===== config.mk =====
export PLATFORM = ihp-sg13g2
export DESIGN_NAME = scc_sound_dac
export DESIGN_NICKNAME = d
export VERILOG_FILES = /design/src/rtl/scc_sound_dac.sv
export SDC_FILE = /design/constraint.sdc
export NUM_CORES = 1
export LEC_CHECK = 0
export ABC_AREA = 0
export BUFFER_PORTS_ARGS = -buffer_cell sg13g2_buf_2
export CAP_MARGIN = 30
export CORE_MARGIN = 20
export CORE_UTILIZATION = 55
export CTS_CLUSTER_SIZE = 8
export DETAILED_ROUTE_END_ITERATION = 16
export PLACE_DENSITY = 0.81
export SLEW_MARGIN = 40
export SYNTH_ARGS = -nofsm -noshare
export SYNTH_HDL_FRONTEND = slang
export SYNTH_SLANG_ARGS = --single-unit

===== constraint.sdc =====
create_clock -name clk21m -period 5.8 [get_ports clk21m]
set_input_delay 0.29 -clock clk21m [delete_from_list [all_inputs] [get_ports clk21m]]
set_output_delay 0.29 -clock clk21m [all_outputs]
set_load 0.1 [all_outputs]

===== src/rtl/scc_sound_dac.sv =====
// SCC sound output stage: tick resampling, volume gain with saturation, boxcar average, 1-bit delta-sigma DAC.
// Optional DC-blocking high-pass on the averaged word when SCC_SOUND_DAC_DCBLOCK_EN is defined.
module scc_sound_dac #(
    parameter int SAMPLE_DIV = 6,
    parameter int AVG_LOG2   = 3
) (
    input  logic        clk21m,
    input  logic        reset,
    input  logic [14:0] wavl_in,
    input  logic [2:0]  vol,
    input  logic        mute,
    output logic [15:0] pcm_out,
    output logic        pcm_valid,
    output logic        clip_flag,
    output logic        dac_out
);

    logic [7:0]         div_cnt;
    logic               tick;
    logic [3:0]         gain;
    logic signed [17:0] prod;
    logic signed [17:0] half;
    logic               clip_raw;
    logic [15:0]        s_word;
    logic signed [20:0] acc;
    logic signed [20:0] acc_sum;
    logic [5:0]         avg_cnt;
    logic               avg_last;
    logic [15:0]        avg_word;
    logic               avg_valid;
    logic [15:0]        ds;
    logic [16:0]        ds_sum;

    assign tick     = (div_cnt == 8'(SAMPLE_DIV - 1));
    assign avg_last = (avg_cnt == 6'((1 << AVG_LOG2) - 1));

    always_ff @(posedge clk21m or posedge reset) begin
        if (reset)
            div_cnt <= '0;
        else if (tick)
            div_cnt <= '0;
        else
            div_cnt <= div_cnt + 8'd1;
    end

    always_comb begin
        gain     = {1'b0, vol} + 4'd1;
        prod     = $signed({{3{wavl_in[14]}}, wavl_in}) * $signed({14'd0, gain});
        half     = prod >>> 1;
        // half fits 17 bits; overflow of 16 bits shows as disagreement in the top three bits
        clip_raw = (half[17:15] != 3'b000) && (half[17:15] != 3'b111);
        if (mute)
            s_word = '0;
        else if (clip_raw)
            s_word = half[17] ? 16'h8000 : 16'h7FFF;
        else
            s_word = half[15:0];
        acc_sum  = acc + $signed({{5{s_word[15]}}, s_word});
    end

    always_ff @(posedge clk21m or posedge reset) begin
        if (reset) begin
            acc       <= '0;
            avg_cnt   <= '0;
            avg_word  <= '0;
            avg_valid <= 1'b0;
            clip_flag <= 1'b0;
        end else begin
            avg_valid <= tick && avg_last;
            clip_flag <= tick && clip_raw && !mute;
            if (tick) begin
                if (avg_last) begin
                    avg_word <= 16'(acc_sum >>> AVG_LOG2);
                    acc      <= '0;
                    avg_cnt  <= '0;
                end else begin
                    acc      <= acc_sum;
                    avg_cnt  <= avg_cnt + 6'd1;
                end
            end
        end
    end

`ifdef SCC_SOUND_DAC_DCBLOCK_EN
    logic [15:0] x_prev;
    logic [15:0] y_prev;
    logic [17:0] y_full;
    logic [15:0] y_sat;

    always_comb begin
        // y = x - x_prev + y_prev - (y_prev >>> 8), all terms sign-extended to 18 bits
        y_full = {{2{avg_word[15]}}, avg_word} - {{2{x_prev[15]}}, x_prev}
               + {{2{y_prev[15]}}, y_prev} - {{10{y_prev[15]}}, y_prev[15:8]};
        if ((y_full[17:15] != 3'b000) && (y_full[17:15] != 3'b111))
            y_sat = y_full[17] ? 16'h8000 : 16'h7FFF;
        else
            y_sat = y_full[15:0];
    end

    always_ff @(posedge clk21m or posedge reset) begin
        if (reset) begin
            x_prev    <= '0;
            y_prev    <= '0;
            pcm_out   <= '0;
            pcm_valid <= 1'b0;
        end else begin
            pcm_valid <= avg_valid;
            if (avg_valid) begin
                x_prev  <= avg_word;
                y_prev  <= y_sat;
                pcm_out <= y_sat;
            end
        end
    end
`else
    assign pcm_out   = avg_word;
    assign pcm_valid = avg_valid;
`endif

    assign ds_sum = {1'b0, ds} + {1'b0, pcm_out ^ 16'h8000};

    always_ff @(posedge clk21m or posedge reset) begin
        if (reset) begin
            ds      <= '0;
            dac_out <= 1'b0;
        end else begin
            ds      <= ds_sum[15:0];
            dac_out <= ds_sum[16];
        end
    end

endmodule


==> out/metrics.csv, run 1 <==
stage;metric;value;unit
drt;drc;0;
logic_synthesis;yosys.area.top_type_share;26.4;%
global_routing;grt-busiest-layer;Metal2;
clock_network;tritoncts;done;
logic_synthesis;synthDistinctLibCells;40;
floorplanning;rows;39;
critical_path;cp_slowest_cell;a221oi_1;
global_routing;grt_remaining_overflow;0;
global_routing;use_metal4;0.307;%
clock_network;numCtsBuffers;17;
critical_path;crit_type;input port to flip-flop;
timing;maxSlewHeadroom;83.2;%
drt;vias_per_cell;6.64;
global_routing;use_metal3;13.4;%
timing;drv_slew;0;
critical_path;crit_arrival;4.64;ns
status;violations;fanout limit;
timing;rsz0062_at_grt;no;
floorplanning;die_w;191;um
logic_synthesis;ys_seq_area_share;26.4;%
logic_synthesis;yosysWarningCount;1;
global_routing;grt_util_metal2;22.3;%
logic_synthesis;synth_nets;999;
cells_and_area;layout.nets;1046;
pwr;power_leakage;0.634;uW
placement;gp_congestion;0.505;
status;status;finished with violations;
timing;hold_slack;0.272;ns
global_routing;antenna_found_initial;0;
cells_and_area;area.growth.synth_to_final;5.67;%
critical_path;cp_common_cell;buf_1;
placement;dpl_cell_area;0.0125;mm2
drt;drt-wirelength-per-cell;22.9;um
timing;setup_violations;0;
logic_synthesis;synthTopCellsByArea;dfrbpq_1 (26%), xnor2_1 (9.0%), o21ai_1 (7.8%), nand2_1 (5.2%), a21oi_1 (4.2%);
drt;drt_first_pass_iters;4;
timing;timing_hold_violations_final;0;
logic_synthesis;synth.largest_area_cell;dfrbpq_1;
timing;fin_crit_sh;77.1;%
timing;tightest_slew;0.421;ns
placement;place_inst;1006;
logic_synthesis;syn_area;0.0126;mm2
drt;routed_wl;23700;um
clock_network;ctsHoldBuffers;0;
drt;drt_iter0_drc;397;
global_routing;grt_pass1_wl;38900;um
min_path;hp-class;input port to asynchronous set/reset pin;
pwr;powerDensity;178;mW/mm2
global_routing;grt_use_total;8.72;%
floorplanning;boundaryPins;40;
cells_and_area;drive_gt1_share;7.44;%
critical_path;regToRegSetupSlack;2.38;ns
floorplanning;tap_cells;0;
floorplanning;start_util;56.6;%
critical_path;r2r_end;dac_out;
drt;antenna_left;0;
clock_network;cts_root_buf;buf_8;
global_routing;grt_max_degree;17;
clock_network;clk_pin_slew_worst_paths;0.03;ns
clock_network;ctsResizeCount;0;
timing;finalCriticalPeriod;4.47;ns
timing;tns;0;ns
cells_and_area;num_antenna_cells;0;
clock_network;clock-sinks;68;
timing;fmax;224;MHz
logic_synthesis;synthCells;978;
logic_synthesis;ys_seq_elements;68;
placement;dp_hpwl;18100;um
critical_path;timing.rr.start;pcm_out[0];
drt;vias;6870;
critical_path;startpoint_type;input port;
critical_path;rr_worst_depth;22;
critical_path;end_kind;flip-flop;
critical_path;cp_slowest_stage_delay;0.36;ns
run;maxCapViolations;0;
cells_and_area;final_common_cell;o21ai_1;
logic_synthesis;syn_area_per_cell;12.9;um2
clock_network;cts_setup_buffers;0;
timing;drv_fanout;1;
cells_and_area;layout_common_cells;o21ai_1 (108), nand2_1 (91), xnor2_1 (78);
clock_network;clock_latency;0.30;ns
critical_path;cp_max_fo;8;
clock_network;clock_path_buffers;2;
cells_and_area;final_cell_area;0.0133;mm2
cells_and_area;post_layout_nonfiller_instances;1035;
placement;port_buffers;39;
timing;skew;0.0191;ns
clock_network;htree_levels;4;
pwr;peakVddDrop;4580;uV
global_routing;grt_pass1_vias;6663;
floorplanning;core;0.0223;mm2
critical_path;cp_data_required_time;5.97;ns
floorplanning;chipHeight;191;um
floorplanning;die-area;0.0366;mm2
-- critical path, delay by kind of cell --
| family | cells | cell delay, ns |
|---|---|---|
| AND/OR/NAND/NOR | 8 | 1.41 |
| AO/OA/AOI/OAI | 9 | 1.44 |
| buffers and inverters | 5 | 0.80 |
| multiplexers | 2 | 0.39 |
| XOR/XNOR | 2 | 0.29 |
-- routing by layer --
| metal | vias to the layer above | routed length, um | part of all wire, % |
|---|---|---|---|
| Metal5 | - | 0 | 0 |
| Metal4 | 0 | 1350 | 5.7 |
| Metal3 | 262 | 10100 | 43 |
| Metal2 | 3099 | 12200 | 52 |
| Metal1 | 3509 | - | - |
-- area by class of cell --
class                   count  area (um2)
inverters                  36         198
multi-input cells         790        8100
clock inverters            12        65.3
flip-flops and latches     68        3330
fillers                  1210        8960
repair buffers            112         885
clock buffers              17         749
-- worst max-delay path by stage --
stage / from / end / slack, ns / depth (start not counted)
4_1_cts: vol[1] / pcm_out[11] / 1.40 / 26
3_3_place_gp: vol[2] / acc[18] / 1.28 / 28
5_1_grt: vol[1] / pcm_out[11] / 0.92 / 26
3_5_place_dp: vol[1] / acc[16] / 1.14 / 26
2_1_floorplan: wavl_in[3] / acc[18] / 2.18 / 27
6_report: vol[1] / pcm_out[11] / 1.33 / 26
-- Yosys cell counts (all sizes together) --
library cell  instances
a22oi                22
o21ai               108
inv                  36
nor2                 73
or2                  24
dfrbpq               68
xnor2                78
a221oi               20
a21oi                64
mux2                 11
or4                   2
and4                  2
xor2                 34
nand3b               10
nor4                 11
nand2b               22
a21o                 41
and3                  6
nand2                94
and2                 37
buf                  84
nand4                19
nand3                55
or3                   4
nor3                 28
nor2b                25
-- through the flow --
| stage | total power, uW | worst slack [ns] | utilization (%) |
|---|---|---|---|
| 2_1_floorplan | 1610 | 2.18 | - |
| 3_3_place_gp | 1720 | 1.28 | 56.1 |
| 3_5_place_dp | 1750 | 1.14 | 56.1 |
| 4_1_cts | 2370 | 1.40 | 59.8 |
| 5_1_grt | 2480 | 0.922 | 59.8 |
| 6_report | 2370 | 1.33 | 59.8 |
-- state kept, by name, indices dropped and copies added, names as in the netlist --
signal     cells
ds            16
pcm_out       16
dac_out        1
clip_flag      1
div_cnt        8
avg_cnt        6
pcm_valid      1
acc           19
-- cells by family after synthesis --
group,count (synthesis),synth area share [%]
buffers and inverters,120,9.38
AOI/OAI and AO/OA,255,20.9
DFF,68,26.4
muxes,11,1.63
xor gates and xnor gates,112,12.9
and+or+nand+nor,412,28.8
-- power by group --
group          switching, uW  internal, uW
registers               86.1           828
clock network            174           419
logic                    556           304
(Power assumes the default switching activity.)
==> inputs of run 2 (changes only) <==
==> constraint.sdc (replaced) <==
create_clock -name clk21m -period 4.4 [get_ports clk21m]
set_input_delay 0.22 -clock clk21m [delete_from_list [all_inputs] [get_ports clk21m]]
set_output_delay 0.22 -clock clk21m [all_outputs]
set_load 0.1 [all_outputs]
==> out/metrics.csv, run 2 (synthesis results as in run 1) <==
stage;metric;value;unit
drt;drt_first_pass_iters;5;
placement;gp_congestion;0.515;
floorplanning;start_util;56.6;%
floorplanning;core;0.0223;mm2
cells_and_area;n_fill_cell;1224;
cells_and_area;drive_gt1_share;7.57;%
timing;rsz0062_at_grt;no;
cells_and_area;reg_top3;acc x19, ds x16, pcm_out x16;
clock_network;clock-sinks;68;
cells_and_area;num_antenna_cells;0;
timing;drv_slew;0;
cells_and_area;area.growth.synth_to_final;6.16;%
pwr;power_frac_comb;36.4;%
global_routing;grt_remaining_overflow;0;
drt;drt_iter0_drc;372;
floorplanning;tap_cells;0;
placement;dpl_cell_area;0.0126;mm2
critical_path;cp_data_required_time;4.58;ns
global_routing;grt_use_total;8.73;%
clock_network;ctsHoldBuffers;0;
pwr;peakVddDrop;3180;uV
clock_network;htree_levels;4;
timing;fin_crit_sh;90.1;%
placement;port_buffers;39;
global_routing;grt_pass1_wl;39000;um
global_routing;grt_max_degree;17;
timing;fmax;252;MHz
critical_path;crit_type;input port to flip-flop;
clock_network;clk_pin_slew_worst_paths;0.03;ns
clock_network;numCtsBuffers;17;
pwr;clockPowerShare;25.1;%
cells_and_area;regMostFlops;acc;
floorplanning;rows;39;
cells_and_area;final_common_cell;o21ai_1;
global_routing;grt_pass1_vias;6564;
critical_path;cp_slowest_cell;or4_1;
critical_path;cp_slowest_stage_delay;0.25;ns
pwr;power_leakage;0.630;uW
floorplanning;die_w;191;um
timing;tightest_slew;0.346;ns
floorplanning;die-area;0.0366;mm2
drt;vias;6815;
timing;timing_hold_violations_final;0;
pwr;swShare;34.4;%
pwr;powerDensity;233;mW/mm2
cells_and_area;largest_reg_flops;19;
timing;finalCriticalPeriod;3.96;ns
timing;maxSlewHeadroom;86.2;%
drt;drt-wirelength-per-cell;22.7;um
timing;setup_violations;0;
placement;dp_hpwl;18100;um
clock_network;clock_latency;0.30;ns
clock_network;clock_path_buffers;2;
clock_network;ctsResizeCount;0;
timing;hold_slack;0.277;ns
critical_path;cp_common_cell;buf_1;
global_routing;antenna_found_initial;0;
timing;skew;0.0171;ns
critical_path;crit_arrival;4.15;ns
cells_and_area;finalCoreUtilization;60.1;%
floorplanning;chipHeight;191;um
pwr;switchingPower;1070;uW
status;violations;fanout limit;
pwr;intPower;2050;uW
cells_and_area;layout_common_cells;o21ai_1 (108), nand2_1 (91), xnor2_1 (78), buf_1 (78), nor2_1 (73);
min_path;hp-class;input port to asynchronous set/reset pin;
cells_and_area;final_cell_area;0.0134;mm2
drt;routed_wl;23700;um
critical_path;startpoint_type;input port;
drt;drc;0;
timing;tns;0;ns
clock_network;cts_setup_buffers;0;
cells_and_area;layout.nets;1054;
status;status;finished with violations;
drt;vias_per_cell;6.53;
clock_network;tritoncts;done;
critical_path;end_kind;flip-flop;
timing;drv_fanout;1;
critical_path;cp_max_fo;8;
pwr;sequentialPowerShare;38.5;%
floorplanning;boundaryPins;40;
clock_network;cts_root_buf;buf_8;
drt;antenna_left;0;
run;maxCapViolations;0;
==> run 2: power groups by stage <==
| stage | Sequential [uW] | Clock [uW] | Combinational [uW] |
|---|---|---|---|
| final | 1200 | 782 | 1140 |
| after detailed placement | 1210 | 0 | 1100 |
| after global routing | 1220 | 818 | 1230 |
| after floorplan | 1430 | 0 | 686 |
| after CTS | 1200 | 787 | 1130 |
| after global placement | 1200 | 0 | 1070 |
==> run 2: path summary, 6_finish.rpt <==
check,startpoint,to,slack [ns],depth (start not counted)
max,vol[0],acc[16],0.44,28
min in group clk21m,div_cnt[7],div_cnt[7],0.28,1
min reg2reg,div_cnt[7],div_cnt[7],0.28,1
min,reset,pcm_out[8],0.28,2
max reg2reg,pcm_out[0],dac_out,1.01,22
max in group asynchronous,reset,clip_flag,3.10,6
==> run 2: layout make-up <==
cell class              count  area, um2  area share [%]
flip-flops and latches     68       3330            24.9
clock buffers              17        749            5.60
clock inverters            12       65.3           0.488
inverters                  36        198            1.48
repair buffers            120        947            7.08
multi-input cells         790       8100            60.5
==> run 2: critical path: cells and delay by family <==
family	cells	cell delay [ns]
AO/OA/AOI/OAI	11	1.65
AND/OR/NAND/NOR	10	1.21
buffers and inverters	6	0.79
multiplexers	1	0.24
==> run 2: routing by layer <==
| layer | part of all wire (%) | vias to the layer above | wire length, um | global-route usage [%] |
|---|---|---|---|---|
| Metal5 | 0 | - | 0 | 0 |
| Metal4 | 3.7 | 0 | 884 | 0 |
| Metal3 | 43 | 190 | 10200 | 13.2 |
| Metal2 | 53 | 3099 | 12600 | 22.8 |
| Metal1 | - | 3526 | - | - |
==> run 2: per-stage QoR <==
stage	std cells	setup WS, ns	total power [uW]
5_1_grt	1043	0.147	3270
3_3_place_gp	1014	0.295	2270
3_5_place_dp	1014	0.215	2310
6_report	1043	0.437	3120
4_1_cts	1043	0.516	3120
2_1_floorplan	978	0.846	2120
==> inputs of run 3 (changes only) <==
--- a/config.mk
+++ b/config.mk
@@ -8,6 +8,7 @@
 export ABC_AREA = 0
 export BUFFER_PORTS_ARGS = -buffer_cell sg13g2_buf_2
 export CAP_MARGIN = 30
+export CORE_ASPECT_RATIO = 0.8
 export CORE_MARGIN = 20
 export CORE_UTILIZATION = 55
 export CTS_CLUSTER_SIZE = 8
==> out/metrics.csv, run 3 (synthesis results as in run 1) <==
stage;metric;value;unit
status;status;finished with violations;
status;violations;fanout limit;
pwr;power_leakage;0.635;uW
critical_path;startpoint_type;input port;
critical_path;cp_slowest_stage_delay;0.31;ns
cells_and_area;final_common_cell;o21ai_1;
drt;wl_metal2;11600;um
global_routing;grt_remaining_overflow;0;
clock_network;clk_pin_slew_worst_paths;0.03;ns
timing;postLayoutSetupSlackWorst;0.322;ns
drt;vias_per_cell;6.54;
cells_and_area;layout.nets;1055;
timing;hold_slack;0.258;ns
drt;routed_wl;23900;um
critical_path;crit_arrival;4.25;ns
timing;setup_violations;0;
floorplanning;boundaryPins;40;
placement;port_buffers;39;
clock_network;clock_path_buffers;2;
clock_network;numCtsBuffers;17;
cells_and_area;layout_common_cells;o21ai_1 (108), nand2_1 (91), buf_1 (80);
global_routing;grt_pass1_wl;40300;um
clock_network;cts_root_buf;buf_8;
floorplanning;start_util;56.4;%
placement;place_inst;1015;
critical_path;cp_max_fo;8;
pwr;peakVddDrop;2820;uV
timing;tns;0;ns
timing;maxSlewHeadroom;84.6;%
floorplanning;tap_cells;0;
cells_and_area;post_layout_nonfiller_instances;1044;
timing;fin_crit_sh;92.7;%
floorplanning;chipHeight;175;um
critical_path;cp_slowest_cell;a221oi_1;
global_routing;grt_use_total;8.96;%
cells_and_area;largest_reg_flops;19;
critical_path;regToRegSetupSlack;1.16;ns
clock_network;htree_levels;4;
global_routing;grt_pass1_vias;6875;
floorplanning;core;0.0224;mm2
timing;rsz0062_at_grt;no;
clock_network;ctsResizeCount;0;
drt;vias;6831;
clock_network;clock-sinks;68;
floorplanning;die_w;209;um
floorplanning;rows;35;
timing;drv_fanout;1;
timing;fmax;245;MHz
pwr;powerDensity;230;mW/mm2
drt;drt-wirelength-per-cell;22.9;um
drt;metal4_length;918;um
cells_and_area;drive_gt1_share;7.47;%
clock_network;tritoncts;done;
drt;top_layer;Metal5;
min_path;hp-class;input port to asynchronous set/reset pin;
cells_and_area;reg_top3;acc x19, ds x16, pcm_out x16;
cells_and_area;num_antenna_cells;0;
clock_network;cts_setup_buffers;0;
clock_network;ctsHoldBuffers;0;
global_routing;grt_max_degree;17;
timing;tightest_slew;0.387;ns
drt;antenna_left;0;
timing;drv_slew;0;
cells_and_area;area.growth.synth_to_final;6.20;%
critical_path;crit_type;input port to flip-flop;
drt;drt_iter0_drc;466;
placement;dp_slack;0.121;ns
timing;skew;0.0127;ns
placement;gp_congestion;0.489;
clock_network;clock_latency;0.30;ns
drt;drc;0;
run;maxCapViolations;0;
critical_path;end_kind;flip-flop;
floorplanning;die-area;0.0367;mm2
global_routing;antenna_found_initial;0;
critical_path;cp_data_required_time;4.57;ns
cells_and_area;regMostFlops;acc;
timing;finalCriticalPeriod;4.08;ns
drt;drt_first_pass_iters;5;
timing;timing_hold_violations_final;0;
placement;dp_hpwl;18800;um
cells_and_area;finalCoreUtilization;59.9;%
drt;wl_metal3;11400;um
## run 3: final cells by class
cell class / instances / area (um2)
flip-flops and latches: 68 / 3330
fillers: 1212 / 8960
clock inverters: 12 / 65.3
multi-input cells: 790 / 8100
clock buffers: 17 / 749
repair buffers: 121 / 953
inverters: 36 / 198
## run 3: metrics by stage
| stage | total power (uW) | instance area (um2) |
|---|---|---|
| after floorplan | 2120 | 12600 |
| after global placement | 2270 | 12600 |
| after detailed placement | 2310 | 12600 |
| after CTS | 3090 | 13400 |
| after global routing | 3230 | 13400 |
| final | 3080 | 13400 |
## run 3: worst paths after layout
check	startpoint	to	depth (start not counted)
worst max-delay path	vol[0]	acc[17]	27
worst min-delay path	reset	acc[15]	2
worst max register to register	pcm_out[0]	dac_out	22
worst min register to register	avg_cnt[2]	avg_cnt[2]	1
max in group asynchronous	reset	pcm_out[7]	6
min in group clk21m	mute	clip_flag	3
## run 3: power by group
group | total, uW | switching (uW) | internal, uW
logic | 1110 | 708 | 402
clock network | 768 | 216 | 551
registers | 1200 | 110 | 1090
total | 3080 | 1030 | 2050
## run 3: metal layers
| layer | vias to the layer above | track usage [%] |
|---|---|---|
| Metal3 | 197 | 14.9 |
| Metal2 | 3107 | 21.5 |
| Metal5 | - | 0 |
| Metal1 | 3523 | - |
| Metal4 | 4 | 0.195 |
## run 3: worst max-delay path, delay by kind of cell
family | cells | cell delay (ns)
simple gates | 11 | 1.62
compound gates | 9 | 1.34
mux | 1 | 0.18
buf+inv | 6 | 0.87
